`config.mk`:
```
export PLATFORM = asap7
export DESIGN_NAME = serial_full_subtractor
export DESIGN_NICKNAME = d
export VERILOG_FILES = /design/src/rtl/serial_full_subtractor.sv
export SDC_FILE = /design/constraint.sdc
export NUM_CORES = 1
export LEC_CHECK = 0
export BUFFER_PORTS_ARGS = -buffer_cell BUFx2_ASAP7_75t_R
export CORE_UTILIZATION = 55
export CORNER = BC
export CTS_BUF_LIST = BUFx16f_ASAP7_75t_R
export CTS_CLUSTER_SIZE = 30
export DETAILED_ROUTE_END_ITERATION = 10
export GPL_TIMING_DRIVEN = 1
export HOLD_SLACK_MARGIN = 12.0
export PLACE_DENSITY = 0.79
export REMOVE_ABC_BUFFERS = 1
export SYNTH_ARGS = -nofsm -noshare
export SYNTH_HDL_FRONTEND = slang
export SYNTH_SLANG_ARGS = --single-unit
```
`constraint.sdc`:
```
# times in ps, capacitances in fF
create_clock -name clk -period 340 [get_ports clk]
set_clock_uncertainty 10 [all_clocks]
set_input_delay 85 -clock clk [delete_from_list [all_inputs] [get_ports clk]]
set_output_delay 85 -clock clk [all_outputs]
set_load 2 [all_outputs]
```
`src/rtl/serial_full_subtractor.sv`:
```
// Bit-serial subtractor: diff = a - b - bin, one bit per clock LSB first,
// through a single full-subtractor cell and a registered borrow.
module serial_full_subtractor #(
    parameter int WIDTH = 8
) (
    input  logic             clk,
    input  logic             rst_n,
    input  logic             in_valid,
    output logic             in_ready,
    input  logic [WIDTH-1:0] a,
    input  logic [WIDTH-1:0] b,
    input  logic             bin,
    output logic             out_valid,
    input  logic             out_ready,
    output logic [WIDTH-1:0] diff,
    output logic             bout
);

    localparam int CW = (WIDTH > 2) ? $clog2(WIDTH) : 1;
    localparam logic [CW-1:0] LAST = CW'(WIDTH - 1);

    typedef enum logic [1:0] {IDLE, RUN, DONE} state_t;

    state_t           state;
    logic [WIDTH-1:0] a_sr;
    logic [WIDTH-1:0] b_sr;
    logic [WIDTH-1:0] diff_sr;
    logic             borrow;
    logic [CW-1:0]    count;
    logic             d_bit;
    logic             c_next;

    function automatic logic sub_diff(input logic x, input logic y, input logic c);
        return x ^ y ^ c;
    endfunction

    function automatic logic sub_borrow(input logic x, input logic y, input logic c);
        return (~x & y) | (~(x ^ y) & c);
    endfunction

    always_comb begin
        d_bit  = sub_diff(a_sr[0], b_sr[0], borrow);
        c_next = sub_borrow(a_sr[0], b_sr[0], borrow);
    end

    // rst_n gates in_ready so no operand is taken while reset is asserted.
    assign in_ready = (state == IDLE) & rst_n;

    always_ff @(posedge clk) begin
        if (!rst_n) begin
            state     <= IDLE;
            count     <= '0;
            borrow    <= 1'b0;
            diff      <= '0;
            bout      <= 1'b0;
            out_valid <= 1'b0;
        end else begin
            case (state)
                IDLE: begin
                    if (in_valid) begin
                        a_sr   <= a;
                        b_sr   <= b;
                        borrow <= bin;
                        count  <= '0;
                        state  <= RUN;
                    end
                end
                RUN: begin
                    a_sr    <= a_sr >> 1;
                    b_sr    <= b_sr >> 1;
                    diff_sr <= {d_bit, diff_sr[WIDTH-1:1]};
                    borrow  <= c_next;
                    if (count == LAST) begin
                        diff      <= {d_bit, diff_sr[WIDTH-1:1]};
                        bout      <= c_next;
                        out_valid <= 1'b1;
                        state     <= DONE;
                    end else begin
                        count <= count + 1'b1;
                    end
                end
                DONE: begin
                    if (out_ready) begin
                        out_valid <= 1'b0;
                        state     <= IDLE;
                    end
                end
                default: begin
                    state     <= IDLE;
                    out_valid <= 1'b0;
                end
            endcase
        end
    end

endmodule
```
==> results of run 1 <==
[critical path, stage by stage, from the launching register on]
cell and delay, ps:
DFFHQNx1 61, BUFx3 29, AND3x1 25, BUFx2 18
[per-stage QoR]
| step | hold slack, ps | setup slack (ps) | total power, W | area [um^2] |
|---|---|---|---|---|
| finish | 25.6 | 77.1 | 0.000515 | 29.9 |
| global route | 26.3 | 71.7 | 0.000528 | 29.9 |
| CTS | 25.7 | 77.3 | 0.000517 | 29.9 |
| detailed placement | 25.4 | 90.2 | 0.000310 | 28.1 |
| global placement | 25.1 | 92.2 | 0.000308 | 28.1 |
| floorplan | 24.3 | 117 | 0.000295 | 24.3 |
[kinds of logic after synthesis]
group | after synthesis
AND/OR/NAND/NOR | 44
AO/OA/AOI/OAI | 61
flip-flops | 39
buffers and inverters | 52
adder cells (fa/ha/maj) | 1
[cell type report]
type                            count  area share [%]
Sequential cell                    39            38.0
Tap cell                           48            4.68
Inverter                           41            6.24
Multi-Input combinational cell    106            36.9
Clock buffer                        5            5.36
Timing Repair Buffer               33            8.14
Clock inverter                      3           0.634
[report_power, final]
group	internal, W	total [W]	leakage [nW]	switching (W)
clock network	0.000137	0.000209	1.74	0.0000721
registers	0.000212	0.000231	5.95	0.0000189
logic	0.0000403	0.0000749	10.4	0.0000345
[worst paths after layout]
path,start,endpoint,cells past startpoint
setup / recovery,state[0],in_ready,3
hold / removal,a_sr[3],a_sr[3],1
setup reg to reg,state[1],diff[6],4
hold reg to reg,a_sr[3],a_sr[3],1
[registers in the layout (all words and copies together) (netlist names)]
| register | flops |
|---|---|
| b_sr | 8 |
| a_sr | 8 |
| count | 3 |
| out_valid | 1 |
| state | 2 |
| diff_sr | 7 |
| borrow | 1 |
| bout | 1 |
| diff | 8 |
[Yosys cell counts (2+ instances only)]
| library cell | n | area (um^2) |
|---|---|---|
| AND2x2 | 2 | 0.175 |
| AND3x1 | 4 | 0.350 |
| AO32x1 | 2 | 0.233 |
| AOI21x1 | 16 | 1.87 |
| BUFx2 | 3 | 0.219 |
| BUFx3 | 4 | 0.350 |
| BUFx6f | 4 | 0.583 |
| DFFHQNx1 | 39 | 11.4 |
| INVx1 | 39 | 1.71 |
| NAND2x1 | 17 | 1.49 |
| OA211x2 | 25 | 2.92 |
| OA21x2 | 14 | 1.43 |
| OAI21x1 | 2 | 0.233 |
| OR3x1 | 16 | 1.40 |
| OR4x1 | 2 | 0.204 |
[routing by layer]
| metal | GRT usage (%) | vias up |
|---|---|---|
| M1 | - | 710 |
| M2 | 14.8 | 863 |
| M3 | 12.7 | 64 |
| M4 | 2.95 | 22 |
| M5 | 3.31 | 0 |
| M6 | 0 | 0 |
| M7 | 0 | - |
==> impl_metrics.tcl, run 1 <==
set metrics [dict create \
    drive_gt1_share_pct 37.9 \
    vdd_drop_max_mv 4.24 \
    cts_root_buf "BUFx16f" \
    drc 0 \
    dp_hpwl_um 294 \
    std_cell_rows 24 \
    grt_max_degree 21 \
    power_density_nw_per_um2 17200 \
    grt_pass1_vias 1634 \
    routed_via_density 6.03 \
    multi_input_area_um2 11.0 \
    wl_m3_um 191 \
    via_count 1659 \
    relSlewSlack_pct 60.2 \
    dr.pass1.iters 2 \
    die_y_um 8.80 \
    hold_buffers 0 \
    dieArea_um2 77.4 \
    avgSynthCellArea_um2 0.129 \
    worst-setup-path-type "flop to primary output" \
    drtAntennaViolNets 0 \
    final_util_pct 68.4 \
    start_kind "flop" \
    p_leak_nw 18.1 \
    critPathArrivalTime_ps 168 \
    final_hold_viol_count 0 \
    end_kind "primary output" \
    rsz0062_at_grt "no" \
    async_flop_share_pct 0 \
    yosysUniqueCellTypes 23 \
    antenna_cells 0 \
    min_path_type "flop to flop" \
    drt_iter0_markers 19 \
    layout.cells.non_filler 275 \
    wl_m2_um 156 \
    layout.nets 248 \
    synth_compound_area_share_pct 27.3 \
    timing.fmax_mhz 3800 \
    drv_cap 0 \
    cts_tree "done" \
    grt_overflow 0 \
    syn2layout_area_growth_pct 17.6 \
    synth_area_um2 25.4 \
    min_period_over_period_pct 77.3 \
    rrSetupSlack_ps 108 \
    clkSinkCount 39 \
    cts_max_path_buffers 2 \
    numCtsBuffers 5 \
    m4_length_um 26 \
    min_period_ps 263 \
    cp.required_ps 245 \
    cts_resized 0 \
    coreArea_um2 43.7 \
    ys.flop_type "DFFHQNx1" \
    synth_cells 197 \
    start_util_pct 58.1 \
    ys_ff_latch 39 \
    dp_cells 267 \
    clock_tree.htree_level_count 2 \
    fin_setup_tns_ps 0 \
    dieWidth_um 8.80 \
    finalWirelength_um 395 \
    setup_viol 0 \
    port_buffers 31 \
    routed.top_layer "M5" \
    status "finished clean" \
    num-fill-cells 233 \
    drv_slew 0 \
    cts_setup_buffers 0 \
    synthAdderAreaFrac_pct 0.803 \
    mostFrequentLayoutCells "INVx1, DFFHQNx1, BUFx2, OA211x2, NAND2x1" \
    gp_congestion 0.485 \
    synth_comb_area_leader "compound AO/OA/AOI/OAI gates" \
    avgRoutedWirePerCell_um 1.44 \
    ios 32 \
    ff_latch_area_um2 11.4 \
    grt.total_usage_pct 6.87 \
    synth_warnings 1 \
    worstMarginPinSlew_ps 127 \
    grt_pass1_wl_um 690 \
    clock_latency_ps 31 \
    worst-path-max-fanout 12 \
    synth-seq-area-share_pct 44.7 \
    path_clk_slew_ps 8 \
    yosys.area_share.simple_pct 15.3 \
    synth_xor_area_share_pct 0 \
]
(Power assumes the default switching activity.)
==> run 2: changes to the inputs <==
--- a/config.mk
+++ b/config.mk
@@ -5,6 +5,7 @@
 export SDC_FILE = /design/constraint.sdc
 export NUM_CORES = 1
 export LEC_CHECK = 0
+export ABC_AREA = 1
 export BUFFER_PORTS_ARGS = -buffer_cell BUFx2_ASAP7_75t_R
 export CORE_UTILIZATION = 55
 export CORNER = BC
==> constraint.sdc (replaced) <==
# times in ps, capacitances in fF
create_clock -name clk -period 260 [get_ports clk]
set_clock_uncertainty 10 [all_clocks]
set_input_delay 65 -clock clk [delete_from_list [all_inputs] [get_ports clk]]
set_output_delay 65 -clock clk [all_outputs]
set_load 2 [all_outputs]
==> impl_metrics.tcl, run 2 <==
set metrics [dict create \
    place_ws_ps 46.1 \
    swShare_pct 25.8 \
    grt.total_usage_pct 6.71 \
    ios 32 \
    cts_tree "done" \
    dieWidth_um 8.99 \
    port_buffers 31 \
    dp_hpwl_um 288 \
    stdcell_area_um2 31.6 \
    start_kind "flop" \
    crit_path_max_incr_delay_ps 60 \
    min_path_type "flop to flop" \
    dr.pass1.iters 4 \
    worstMarginPinSlew_ps 87.2 \
    crit_path_start "state[1]" \
    cp_slowest_cell "NAND2x1" \
    hold_buffers 0 \
    timing.fmax_mhz 4730 \
    syn2layout_area_growth_pct 17.5 \
    routed_via_density 5.66 \
    synth_area_um2 26.8 \
    grt_pass1_wl_um 682 \
    gp_congestion 0.494 \
    numCtsBuffers 5 \
    finalWirelength_um 391 \
    async_flop_share_pct 0 \
    setup_viol 0 \
    drv_slew 0 \
    worst-path-max-fanout 23 \
    routed.top_layer "M5" \
    drtAntennaViolNets 0 \
    grt_max_degree 24 \
    clkSinkCount 39 \
    cts_max_path_buffers 2 \
    drt_iter0_markers 27 \
    synth-seq-area-share_pct 42.4 \
    yosys.area_share.simple_pct 19.6 \
    synth_compound_area_share_pct 27.6 \
    power_density_nw_per_um2 21700 \
    switchingPower_w 0.000177 \
    synth_comb_area_leader "compound AO/OA/AOI/OAI gates" \
    coreArea_um2 46.7 \
    final_common_cell "DFFHQNx1" \
    timing.hold.ws_ps 24.9 \
    avgRoutedWirePerCell_um 1.33 \
    min_period_over_period_pct 81.3 \
    wl_m3_um 184 \
    clock_latency_ps 31 \
    seqPwrFrac_pct 43.8 \
    r2r-end "diff_sr[6]" \
    hold_depth 1 \
    die_y_um 8.99 \
    end_kind "flop" \
    cts_resized 0 \
    avgSynthCellArea_um2 0.127 \
    critPathArrivalTime_ps 229 \
    start_util_pct 57.5 \
    fin_setup_tns_ps 0 \
    worst-setup-path-type "flop to flop" \
    synth_common_cells "DFFHQNx1, AO21x1, NOR2x1, INVx1, OAI21x1" \
    comb_power_share_pct 16.9 \
    synth_area_leaders "DFFHQNx1, AO21x1, NOR2x1, OAI21x1, INVx1" \
    antenna_cells 0 \
    drc 0 \
    vdd_drop_max_mv 5.18 \
    yosysMostFrequentCell "DFFHQNx1" \
    r2r-start "state[1]" \
    final_hold_viol_count 0 \
    min_to "a_sr[7]" \
    grt_pass1_vias 1659 \
    dpl_cell_area_um2 29.8 \
    rrSetupSlack_ps 49 \
    relSlewSlack_pct 72.8 \
    cp_cell_sequence "INVx4 -> NOR2x2 -> NAND2x1 -> NOR2x1 -> AO21x1" \
    wl_m2_um 163 \
    mostFrequentLayoutCells "DFFHQNx1, AO21x1, NOR2x1, INVx1, BUFx2" \
    status "finished clean" \
    std_cell_rows 25 \
    yosys.area.top_type "DFFHQNx1" \
    synth_xor_area_share_pct 0.598 \
    final_util_pct 67.6 \
    ys.flop_type "DFFHQNx1" \
    p_leak_nw 17.9 \
    yosysUniqueCellTypes 22 \
    ys_ff_latch 39 \
    clock_tree.htree_level_count 2 \
    dieArea_um2 80.7 \
    rsz0062_at_grt "no" \
    synthAdderAreaFrac_pct 0.760 \
    reg_top3 "a_sr (8), b_sr (8), diff (8)" \
    yosys.area.top_type_share_pct 42.4 \
    cts_root_buf "BUFx16f" \
    cp.required_ps 277 \
    path_clk_slew_ps 8 \
    synth_cells 212 \
    cts_setup_buffers 0 \
    power.internal_w 0.000509 \
    drv_cap 0 \
    setup_ws_ps 48.6 \
    reg2reg_depth 5 \
    synth_warnings 1 \
    min_period_ps 211 \
    drive_gt1_share_pct 23.8 \
    layout.nets 265 \
    grt_overflow 0 \
    holdCritStartpoint "a_sr[7]" \
    via_count 1663 \
    m4_length_um 27 \
    clkPwrFrac_pct 39.3 \
]
-- run 2: power groups by stage --
stage	combinational, W	clock, W	sequential, W
5_1_grt	0.000122	0.000280	0.000301
6_report	0.000116	0.000270	0.000300
2_1_floorplan	0.0000960	0	0.000303
3_3_place_gp	0.000114	0	0.000305
4_1_cts	0.000116	0.000271	0.000300
3_5_place_dp	0.000116	0	0.000305
-- run 2: worst max path at each step --
stage | end | cells after the start
final | diff_sr[6] | 5
after global routing | diff_sr[6] | 5
after CTS | diff_sr[1] | 5
after detailed placement | diff_sr[1] | 5
after global placement | diff_sr[4] | 5
after floorplan | a_sr[7] | 5
-- run 2: critical path: cells and delay by family, from the launching register on --
family,cells,cell delay [ps]
flops,1,52
simple gates,3,110
compound gates,1,18
buf+inv,1,14
-- run 2: metrics by stage --
stage,cells,total power [W]
after floorplan,202,0.000399
after global placement,286,0.000419
after detailed placement,286,0.000421
after CTS,294,0.000688
after global routing,294,0.000703
final,294,0.000685
-- run 2: routing by layer --
layer	global-route usage [%]	vias up
M7	0	-
M1	-	732
M6	0	0
M5	3.13	0
M3	11.9	64
M2	15.2	841
M4	2.73	26
-- run 2: cells by family (layout without fill, tap and decap cells) --
logic type,count (synthesis),in the layout
xor+xnor,1,1
flops,39,39
simple gates,58,58
fa+ha+maj,1,1
buf+inv,41,73
compound gates,72,72
-- run 2: layout make-up --
class,count,area (um^2)
Sequential cell,39,11.4
Clock buffer,5,1.60
Timing Repair Buffer,34,2.52
Multi-Input combinational cell,132,13.0
Tap cell,50,1.46
Fill cell,267,15.1
Inverter,31,1.40
Clock inverter,3,0.160
